==> src/rtl/param_sync_fifo.sv <==
// Parametrised synchronous FIFO: circular buffer with registered pop data, occupancy
// count, threshold flags and sticky overflow/underflow errors; 1-cycle read latency.
module param_sync_fifo #(
  parameter int DATA_WIDTH      = 8,
  parameter int DEPTH           = 8,
  parameter int ALMOST_FULL_TH  = 6,
  parameter int ALMOST_EMPTY_TH = 2
) (
  input  logic                       CLK,
  input  logic                       RESET,
  input  logic                       VALID,
  input  logic                       WRITE,
  input  logic                       READ,
  input  logic [DATA_WIDTH-1:0]      DATA_IN,
  output logic [DATA_WIDTH-1:0]      DATA_OUT,
  output logic                       DATA_OUT_VALID,
  output logic [$clog2(DEPTH):0]     COUNT,
  output logic                       FULL,
  output logic                       EMPTY,
  output logic                       ALMOST_FULL,
  output logic                       ALMOST_EMPTY,
  output logic                       OVERFLOW,
  output logic                       UNDERFLOW
);

  localparam int AW = $clog2(DEPTH);
  localparam int CW = AW + 1;

  localparam logic [CW-1:0] DEPTH_C = CW'(DEPTH);
  localparam logic [CW-1:0] AF_TH   = CW'(ALMOST_FULL_TH);
  localparam logic [CW-1:0] AE_TH   = CW'(ALMOST_EMPTY_TH);

  logic [DATA_WIDTH-1:0] mem [DEPTH];
  logic [AW-1:0]         wptr;
  logic [AW-1:0]         rptr;

  logic                  push_ok;
  logic                  pop_ok;
  logic                  push_drop;
  logic                  pop_miss;
  logic [CW-1:0]         count_nxt;

  // A push into a full FIFO is accepted only when a pop frees the slot in the same cycle.
  always_comb begin
    pop_ok    = VALID & READ & ~EMPTY;
    push_ok   = VALID & WRITE & (~FULL | pop_ok);
    push_drop = VALID & WRITE & FULL & ~pop_ok;
    pop_miss  = VALID & READ & EMPTY;
  end

  always_comb begin
    count_nxt = COUNT;
    case ({push_ok, pop_ok})
      2'b10:   count_nxt = COUNT + CW'(1);
      2'b01:   count_nxt = COUNT - CW'(1);
      default: count_nxt = COUNT;
    endcase
  end

  // Storage is never cleared; stale entries are unreachable once the pointers reset.
  always_ff @(posedge CLK) begin
    if (!RESET && push_ok) begin
      mem[wptr] <= DATA_IN;
    end
  end

  always_ff @(posedge CLK) begin
    if (RESET) begin
      wptr <= '0;
      rptr <= '0;
    end else begin
      if (push_ok) wptr <= wptr + AW'(1);
      if (pop_ok)  rptr <= rptr + AW'(1);
    end
  end

  always_ff @(posedge CLK) begin
    if (RESET) begin
      DATA_OUT       <= '0;
      DATA_OUT_VALID <= 1'b0;
    end else begin
      DATA_OUT_VALID <= pop_ok;
      if (pop_ok) DATA_OUT <= mem[rptr];
    end
  end

  // Flags come from the next count so they line up with COUNT after the edge.
  always_ff @(posedge CLK) begin
    if (RESET) begin
      COUNT        <= '0;
      FULL         <= 1'b0;
      EMPTY        <= 1'b1;
      ALMOST_FULL  <= 1'b0;
      ALMOST_EMPTY <= 1'b1;
    end else begin
      COUNT        <= count_nxt;
      FULL         <= (count_nxt == DEPTH_C);
      EMPTY        <= (count_nxt == '0);
      ALMOST_FULL  <= (count_nxt >= AF_TH);
      ALMOST_EMPTY <= (count_nxt <= AE_TH);
    end
  end

  always_ff @(posedge CLK) begin
    if (RESET) begin
      OVERFLOW  <= 1'b0;
      UNDERFLOW <= 1'b0;
    end else begin
      if (push_drop) OVERFLOW  <= 1'b1;
      if (pop_miss)  UNDERFLOW <= 1'b1;
    end
  end

endmodule

==> config.mk <==
export PLATFORM = asap7
export DESIGN_NAME = param_sync_fifo
export DESIGN_NICKNAME = d
export VERILOG_FILES = /design/src/rtl/param_sync_fifo.sv
export SDC_FILE = /design/constraint.sdc
export NUM_CORES = 1
export LEC_CHECK = 0
export BUFFER_PORTS_ARGS = -buffer_cell BUFx3_ASAP7_75t_R
export CAP_MARGIN = 25
export CORE_ASPECT_RATIO = 0.5
export CORE_UTILIZATION = 50
export CORNER = BC
export DETAILED_ROUTE_END_ITERATION = 10
export PLACE_DENSITY_LB_ADDON = 0.3
export SLEW_MARGIN = 20
export SYNTH_ARGS = -nofsm -noshare
export SYNTH_HDL_FRONTEND = slang
export SYNTH_SLANG_ARGS = --single-unit
==> constraint.sdc <==
# times in ps, capacitances in fF
create_clock -name CLK -period 241 [get_ports CLK]
set_input_delay 24.1 -clock CLK [delete_from_list [all_inputs] [get_ports CLK]]
set_output_delay 24.1 -clock CLK [all_outputs]
set_load 2 [all_outputs]
==> flow_metrics.py, run 1 <==
metrics = {
    "min_path": {
        "hold_path_startpoint": "READ",
        "hp-class": "primary input to flip-flop",
        "hold_end": "UNDERFLOW$_SDFFE_PP0P_",
        "holdPathStages": 3,
    },
    "timing": {
        "fin_tns_setup_ps": 0,
        "finalClockSkew_ps": 3.24,
        "setup_viol": 0,
        "fmax_ghz": 4.89,
        "finalHoldViolations": 0,
        "slew_viol_final": 0,
        "worst_pin_slew_ps": 78.4,
        "finalCriticalPeriod_ps": 205,
        "holdWs_ps": 4.38,
        "relSlewSlack": 0.755,
        "rsz0062_at_grt": "false",
        "min_period_over_period": 0.849,
    },
    "place": {
        "gp_congestion": 0.544,
        "place_hpwl_um": 712,
        "portBuffers": 31,
        "place_inst": 550,
    },
    "floorplanning": {
        "start_util": 0.524,
        "io_pins": 32,
        "die_w_um": 17.8,
        "core_region_area_um2": 119,
        "die_area_um2": 176,
        "fp-row-count": 28,
        "die_h_um": 9.89,
    },
    "pwr": {
        "p_sw_mw": 0.332,
        "p_int_mw": 1.02,
        "power.total_mw": 1.36,
        "seqPwrFrac": 0.495,
        "max-vdd-ir-drop_mv": 6.92,
        "p_leak_nw": 47.6,
        "p_per_area_nw_per_um2": 20100,
        "clkPwrFrac": 0.342,
        "swShare": 0.245,
        "combPwrFrac": 0.164,
    },
    "worst_setup_path": {
        "cp-end-kind": "flip-flop",
        "rr_endpoint": "EMPTY$_SDFF_PP1_",
        "crit_arrival_ps": 242,
        "cp_cell_sequence": "AND3x1, AND2x2, FAx1, AND2x2, NAND3x1, OA211x2, AOI211x1",
        "required_ps": 279,
        "cp-start-kind": "flip-flop",
        "reg2reg_depth": 7,
        "rr_startpoint": "EMPTY$_SDFF_PP1_",
        "cp_slowest_cell": "DFFHQNx1",
        "reg2reg_setup_slack_ps": 36,
        "max_stage_delay_ps": 46,
        "critPathLaunch": "EMPTY$_SDFF_PP1_",
        "cp_common_cell": "AND2x2",
        "path_class": "flip-flop to flip-flop",
        "cp_max_fo": 3,
    },
    "yosys": {
        "syn_area_um2": 62.3,
        "synth_nets": 496,
        "ys_types": 32,
        "ys_warn_count": 1,
        "synthCells": 482,
        "avgSynthCellArea_um2": 0.129,
        "ys.flop_type": "DFFHQNx1",
        "synth_seq_cells": 89,
        "ys_seq_area_frac": 0.417,
        "async_flop_share": 0,
    },
    "cts": {
        "cts_tree": "done",
        "clock_path_buffers": 2,
        "ctsResizeCount": 0,
        "post-cts-setup-buffer-count": 0,
        "clkSlewWorstSetupHoldPaths_ps": 20,
        "holdBufCountCts": 10,
        "clock-sinks": 89,
        "cts_buffers": 9,
        "cts-root-buf": "BUFx4",
        "cts-htree-levels": 3,
        "clk_latency_ps": 48,
    },
    "route": {
        "ant_nets": 0,
        "m4_length_um": 102,
        "drt_iter0_markers": 92,
        "drc": 0,
        "route.detailed.wl_per_inst_um": 1.82,
        "vias_per_cell": 6.97,
        "dr.pass1.iters": 3,
        "drt_wl_total_mm": 1.05,
        "m2Wirelength_um": 473,
        "vias": 4017,
        "top_layer_used": "M5",
        "m3_wirelength_um": 460,
    },
    "global_route": {
        "grt_pass1_vias": 3625,
        "grt_pass1_wl_mm": 1.71,
        "grt_util_all_layers": 0.0753,
        "grt_overflow_total": 0,
        "grt_max_degree": 28,
    },
    "layout": {
        "diodes": 0,
        "drive_above_1_share": 0.367,
        "nets": 529,
        "register_area_um2": 26.0,
        "fill_cells": 613,
        "instances_no_fill": 576,
        "fin_util": 0.568,
        "multi_input_area_um2": 29.8,
        "syn_to_final_growth_pct": 8.41,
    },
    "job": {
        "cap_violations": 0,
    },
    "status": {
        "status": "finished, final reports clean",
    },
}
==> cell usage after synthesis (2+ instances only) <==
library cell	count	area share
AND2x2	10	0.014
AND3x1	7	0.0098
AND4x1	3	0.0049
AND5x2	2	0.0094
AO21x1	29	0.041
AOI21x1	2	0.0037
BUFx12f	3	0.013
BUFx2	17	0.020
BUFx3	3	0.0042
BUFx4f	4	0.0075
BUFx6f	7	0.016
DFFHQNx1	89	0.42
INVx1	60	0.042
NAND2x1	86	0.12
NAND3x1	2	0.0052
NOR2x1	18	0.025
OA211x2	42	0.079
OA21x2	51	0.084
OAI21x1	3	0.0056
OR2x2	3	0.0042
OR3x1	19	0.027
OR3x2	2	0.0033
OR4x1	7	0.011
XNOR2x2	5	0.013
==> critical path, delay by kind of cell, from the launching register on <==
family | cells | cell delay [ps]
AO/OA/AOI/OAI | 2 | 40
AND/OR/NAND/NOR | 4 | 72
flip-flops | 1 | 46
adder cells (fa/ha/maj) | 1 | 35
==> power groups by stage <==
stage	combinational, mW	clock, mW	sequential, mW
2_1_floorplan	0.189	0	0.688
3_3_place_gp	0.216	0	0.693
3_5_place_dp	0.218	0	0.693
4_1_cts	0.222	0.469	0.671
5_1_grt	0.233	0.483	0.673
6_report	0.222	0.463	0.670
==> cell families after synthesis <==
family,after synthesis,share of synthesized area
DFF,89,0.417
buffers and inverters,95,0.105
adders and majority gates,1,0.00328
xor gates and xnor gates,5,0.0129
AOI/OAI and AO/OA,131,0.223
and+or+nand+nor,161,0.240
==> cell type report <==
| cell class | instances | share of cell area |
|---|---|---|
| multi-input combinational | 298 | 0.441 |
| sequential | 89 | 0.385 |
| timing repair buffer | 57 | 0.0734 |
| inverter | 60 | 0.0389 |
| clock buffer | 13 | 0.0335 |
| tap | 56 | 0.0242 |
| clock inverter | 3 | 0.00389 |
==> per-layer routing <==
layer	GRT usage	vias to the layer above
M7	0	-
M6	0	0
M3	0.137	195
M1	-	1654
M5	0.0161	0
M2	0.189	2148
M4	0.0261	20
==> metrics by stage <==
stage	instance area (um2)	setup slack [ps]
4_1_cts	67.5	35.2
3_3_place_gp	64.3	35.0
3_5_place_dp	64.3	33.7
5_1_grt	67.5	30.2
2_1_floorplan	62.3	2.05
6_report	67.5	36.4
==> state kept, by name (all words and copies together) (netlist names) <==
| name | cells |
|---|---|
| DATA_OUT | 8 |
| FULL | 1 |
| DATA_OUT_VALID | 1 |
| rptr | 3 |
| UNDERFLOW | 1 |
| OVERFLOW | 1 |
| ALMOST_FULL | 1 |
| EMPTY | 1 |
| mem | 64 |
| wptr | 3 |
| COUNT | 4 |
| ALMOST_EMPTY | 1 |
==> placed cells by master (no fill, tap or decap), drive strengths merged, types with 10 or more instances in the layout <==
master	n
BUF	70
NAND2	87
NOR2	18
DFFHQN	89
INV	63
OA21	51
AO21	29
AND2	10
OA211	42
OR3	22
==> how the worst max path moves through the flow <==
stage / to
after floorplan: ALMOST_FULL$_SDFF_PP0_
after global placement: ALMOST_FULL$_SDFF_PP0_
after detailed placement: ALMOST_FULL$_SDFF_PP0_
after CTS: EMPTY$_SDFF_PP1_
after global routing: EMPTY$_SDFF_PP1_
final: EMPTY$_SDFF_PP1_
(Power assumes the default switching activity.)
==> inputs of run 2 (changes only) <==
- ABC_AREA: default -> 1
- clock period: 241 -> 180 ps (I/O delays scaled with it)
==> flow_metrics.py, run 2 <==
metrics = {
    "yosys": {
        "synth_nets": 508,
        "synthTopCellsByArea": "DFFHQNx1 41%, AO21x1 17%, OAI21x1 14%, NAND2x1 5.9%, NOR2x1 5.2%",
        "synth_top_area_cell": "DFFHQNx1",
        "synth_seq_cells": 89,
        "ys_types": 30,
        "ys_seq_area_frac": 0.409,
        "yosys.area.top_type_share": 0.409,
        "async_flop_share": 0,
        "synthCells": 494,
        "syn_area_um2": 63.5,
        "avgSynthCellArea_um2": 0.129,
        "synthTopCellsByCount": "120 x AO21x1, 89 x DFFHQNx1, 77 x OAI21x1, 49 x INVx1, 43 x NAND2x1",
        "ys.flop_type": "DFFHQNx1",
        "synth.most_common_cell": "AO21x1",
        "ys_warn_count": 1,
    },
    "status": {
        "violations": "negative setup slack",
        "status": "finished, violations left",
    },
    "place": {
        "portBuffers": 31,
        "place_hpwl_um": 904,
        "gp_congestion": 0.552,
        "place_inst": 614,
        "place_ws_ps": -18.2,
        "place_area_um2": 71.6,
    },
    "timing": {
        "slew_viol_final": 0,
        "finalClockSkew_ps": 4.24,
        "relSlewSlack": 0.719,
        "finalCriticalPeriod_ps": 198,
        "finalHoldViolations": 0,
        "setup_viol": 65,
        "fin_ws_ps": -17.6,
        "worst_pin_slew_ps": 90.0,
        "holdWs_ps": 3.89,
        "fin_tns_setup_ps": -539,
        "rsz0062_at_grt": "true",
        "min_period_over_period": 1.10,
        "fmax_ghz": 5.06,
    },
    "pwr": {
        "max-vdd-ir-drop_mv": 11.4,
        "p_per_area_nw_per_um2": 26100,
        "p_leak_nw": 53.1,
        "power.total_mw": 2.01,
    },
    "layout": {
        "mostFrequentLayoutCells": "120 x AO21x1, 88 x DFFHQNx1, 77 x OAI21x1",
        "regMostFlops": "mem",
        "syn_to_final_growth_pct": 21.1,
        "final_common_cell": "AO21x1",
        "reg_top3": "mem (64), DATA_OUT (8), COUNT (4)",
        "fin_util": 0.618,
        "drive_above_1_share": 0.267,
        "diodes": 0,
        "largest_reg_flops": 64,
        "nets": 590,
        "instances_no_fill": 639,
        "fin_area_um2": 76.9,
    },
    "route": {
        "dr.pass1.iters": 4,
        "m4_length_um": 131,
        "drc": 0,
        "ant_nets": 0,
        "drt_wl_total_mm": 1.26,
        "vias_per_cell": 7.08,
        "route.detailed.wl_per_inst_um": 1.97,
        "m2Wirelength_um": 553,
        "vias": 4526,
        "m3_wirelength_um": 562,
        "drt_iter0_markers": 79,
    },
    "floorplanning": {
        "core_region_area_um2": 124,
        "start_util": 0.511,
        "die_w_um": 17.9,
        "io_pins": 32,
        "die_h_um": 9.97,
        "fp-row-count": 29,
        "die_area_um2": 179,
    },
    "global_route": {
        "grt_util_all_layers": 0.0885,
        "grt_max_degree": 25,
        "grt_pass1_vias": 4126,
        "grt_pass1_wl_mm": 2.01,
        "grt_overflow_total": 0,
    },
    "job": {
        "cap_violations": 0,
    },
    "worst_setup_path": {
        "critPathBufInv": 3,
        "path_delay_family": "flip-flops",
        "cp_cell_sequence": "INVx3, NOR3x2, FAx1, INVx1, OAI21x1, NAND2x1, AOI21x1, NOR2x1, BUFx3, NOR2x1",
        "max_stage_delay_ps": 54,
        "cp-start-kind": "flip-flop",
        "cp_slowest_cell": "DFFHQNx2",
        "cp-end-kind": "flip-flop",
        "cp_max_fo": 3,
        "crit_arrival_ps": 237,
        "path_class": "flip-flop to flip-flop",
        "cp_common_cell": "NOR2x1",
        "required_ps": 220,
    },
    "cts": {
        "clock-sinks": 89,
        "clkSlewWorstSetupHoldPaths_ps": 23,
        "cts-root-buf": "BUFx4",
        "cts_buffers": 9,
        "clock_path_buffers": 2,
        "clk_latency_ps": 50,
        "cts-htree-levels": 3,
        "cts_tree": "done",
    },
    "min_path": {
        "hp-class": "primary input to flip-flop",
    },
}
-- run 2: cell families (layout without fill, tap and decap cells) --
kind of cell / after synthesis / count (layout) / synth area share
DFF: 89 / 89 / 0.409
and+or+nand+nor: 107 / 108 / 0.166
adders and majority gates: 1 / 1 / 0.00322
AOI/OAI and AO/OA: 218 / 218 / 0.347
xor gates and xnor gates: 1 / 1 / 0.00253
buffers and inverters: 78 / 164 / 0.0719
-- run 2: worst register-to-register path: cells and delay by family, from the launching register on --
family	cells	stage delay (ps)
flip-flops	1	54
AND/OR/NAND/NOR	4	45
buffers and inverters	3	44
adder cells (fa/ha/maj)	1	23
AO/OA/AOI/OAI	2	22
-- run 2: timing repair --
item | 4_1_cts | 5_1_grt
gates cloned | 2 | 0
setup buffers | 3 | 3
pin swaps | 15 | 9
gates resized for setup | 36 | 4
hold buffers | 1 | 0
hold endpoints to repair | 2 | 0
endpoints found under the setup margin | 66 | 79
-- run 2: worst paths after layout --
path | start | endpoint | slack, ps | cells after the start
setup / recovery | EMPTY$_SDFF_PP1_ | COUNT[2]$_SDFF_PP0_ | -18 | 10
hold / removal | DATA_IN[0] | mem[0][0]$_DFFE_PP_ | 4 | 3
setup reg to reg | EMPTY$_SDFF_PP1_ | COUNT[2]$_SDFF_PP0_ | -18 | 10
hold reg to reg | mem[5][5]$_DFFE_PP_ | mem[5][5]$_DFFE_PP_ | 44 | 2
-- run 2: where the power goes --
part	switching (mW)	internal, mW	total (mW)
Sequential	0.0501	0.878	0.928
Combinational	0.239	0.230	0.469
Clock	0.290	0.323	0.612
Total	0.579	1.43	2.01
-- run 2: layout make-up --
cell class	count	area (um2)
Timing Repair Buffer	97	9.93
Sequential cell	89	26.0
Clock buffer	12	2.03
Inverter	51	2.29
Tap cell	58	1.69
Clock inverter	4	0.816
Fill cell	645	47.4
Multi-Input combinational cell	328	34.2
-- run 2: metal layers --
layer / track usage / share of wire
M2: 0.233 / 0.44
M3: 0.157 / 0.45
M4: 0.0266 / 0.10
M5: 0.0148 / 0.010
M6: 0 / 0
M7: 0 / 0
==> inputs of run 3 (changes only) <==
- PLACE_DENSITY: default -> 0.72
- PLACE_DENSITY_LB_ADDON: 0.3 -> default
==> flow_metrics.py, run 3 (synthesis results as in run 2) <==
metrics = {
    "worst_setup_path": {
        "path_class": "flip-flop to flip-flop",
        "reg2reg_setup_slack_ps": -18,
        "max_stage_delay_ps": 55,
        "cp-end-kind": "flip-flop",
        "cp_cell_sequence": "NAND3x2, AO21x2, BUFx6f, NOR2x2, AND2x6, BUFx6f, AO21x1, OAI21x1",
        "crit_arrival_ps": 232,
        "cp_slowest_cell": "DFFHQNx2",
        "reg2reg_depth": 8,
        "cp_max_fo": 7,
        "cp_common_cell": "BUFx6f",
        "required_ps": 214,
        "cp-start-kind": "flip-flop",
    },
    "status": {
        "status": "finished, violations left",
        "violations": "negative setup slack",
    },
    "floorplanning": {
        "die_w_um": 17.9,
        "start_util": 0.511,
        "die_h_um": 9.97,
        "fp-row-count": 29,
        "io_pins": 32,
        "core_region_area_um2": 124,
        "die_area_um2": 179,
    },
    "place": {
        "gp_congestion": 0.544,
        "place_hpwl_um": 890,
        "place_ws_ps": -17.7,
        "portBuffers": 31,
        "place_area_um2": 70.9,
    },
    "route": {
        "drt_iter0_markers": 75,
        "dr.pass1.iters": 4,
        "drt_wl_total_mm": 1.26,
        "vias_per_cell": 7.20,
        "drc": 0,
        "route.detailed.wl_per_inst_um": 2.00,
        "vias": 4530,
        "ant_nets": 0,
    },
    "timing": {
        "worst_pin_slew_ps": 90.3,
        "min_period_over_period": 1.10,
        "fmax_ghz": 5.06,
        "setup_viol": 72,
        "finalHoldViolations": 0,
        "finalClockSkew_ps": 3.33,
        "relSlewSlack": 0.718,
        "finalCriticalPeriod_ps": 198,
        "fin_ws_ps": -17.6,
        "slew_viol_final": 0,
        "rsz0062_at_grt": "true",
    },
    "min_path": {
        "holdPathStages": 3,
        "hp-class": "primary input to flip-flop",
    },
    "global_route": {
        "grt_pass1_wl_mm": 1.99,
        "grt_overflow_total": 0,
        "grt_max_degree": 26,
        "grt_pass1_vias": 4051,
        "grt_util_all_layers": 0.0869,
    },
    "layout": {
        "drive_above_1_share": 0.259,
        "diodes": 0,
        "syn_to_final_growth_pct": 19.1,
        "reg_top3": "mem (64), DATA_OUT (8), COUNT (4)",
        "fin_area_um2": 75.6,
        "largest_reg_flops": 64,
        "mostFrequentLayoutCells": "120 x AO21x1, 87 x DFFHQNx1, 77 x OAI21x1",
        "fill_cells": 650,
        "final_common_cell": "AO21x1",
        "regMostFlops": "mem",
        "nets": 581,
    },
    "cts": {
        "cts-htree-levels": 3,
        "cts-root-buf": "BUFx4",
        "cts_buffers": 9,
        "clk_latency_ps": 48,
        "clkSlewWorstSetupHoldPaths_ps": 21,
        "cts_tree": "done",
        "clock_path_buffers": 2,
        "holdBufCountCts": 0,
        "clock-sinks": 89,
    },
    "pwr": {
        "max-vdd-ir-drop_mv": 11.1,
        "p_per_area_nw_per_um2": 26100,
        "p_leak_nw": 52.3,
    },
    "job": {
        "cap_violations": 0,
    },
}
## run 3: cell count changes in the layout (fill, tap and decap cells not counted), sizes merged
cell	before	now
BUF	109	101
CKINVDC	2	0
## run 3: through the flow
step	hold slack [ps]	util	total power, mW	TNS [ps]	std cells
after floorplan	14.3	-	1.31	-372	494
after global placement	43.2	0.570	1.40	-603	606
after detailed placement	43.4	0.570	1.40	-710	606
after CTS	2.58	0.602	1.97	-637	627
after global routing	2.84	0.608	2.02	-1168	629
final	3.45	0.608	1.97	-865	629
## run 3: worst paths after layout
kind	from	endpoint
setup / recovery	EMPTY$_SDFF_PP1_	mem[1][0]$_DFFE_PP_
hold reg to reg	mem[0][2]$_DFFE_PP_	mem[0][2]$_DFFE_PP_
hold / removal	DATA_IN[2]	mem[1][2]$_DFFE_PP_
setup reg to reg	EMPTY$_SDFF_PP1_	mem[1][0]$_DFFE_PP_
## run 3: critical path, delay by kind of cell, from the launching register on
family | cells | cell delay [ps]
and+or+nand+nor | 3 | 49
buffers and inverters | 2 | 32
DFF | 1 | 55
AOI/OAI and AO/OA | 3 | 41
## run 3: where the power goes
part           switching [mW]  internal (mW)  leakage, nW
sequential             0.0521          0.879         13.1
combinational           0.233          0.223         37.1
clock                   0.264          0.323         2.01
total                   0.549           1.42         52.3
## run 3: cell type report
type | count | area, um2 | area share
Clock buffer | 13 | 2.14 | 0.0283
Sequential cell | 89 | 26.0 | 0.344
Inverter | 51 | 2.30 | 0.0305
Timing Repair Buffer | 88 | 9.07 | 0.120
Multi-Input combinational cell | 328 | 34.3 | 0.453
Tap cell | 58 | 1.69 | 0.0224
Clock inverter | 2 | 0.146 | 0.00193
## run 3: timing repair
action | 4_1_cts | 5_1_grt
setup buffers | 4 | 1
gates resized for setup | 25 | 12
endpoints found under the setup margin | 69 | 77
cloned | 2 | 1
pin swaps | 20 | 5
## run 3: per-layer routing
layer	wire length, um	share of wire	track usage	up-vias
M1	-	-	-	1785
M5	14	0.011	0.0160	0
M6	0	0	0	0
M7	0	0	0	-
M4	130	0.10	0.0305	18
M2	547	0.44	0.221	2490
M3	563	0.45	0.156	237
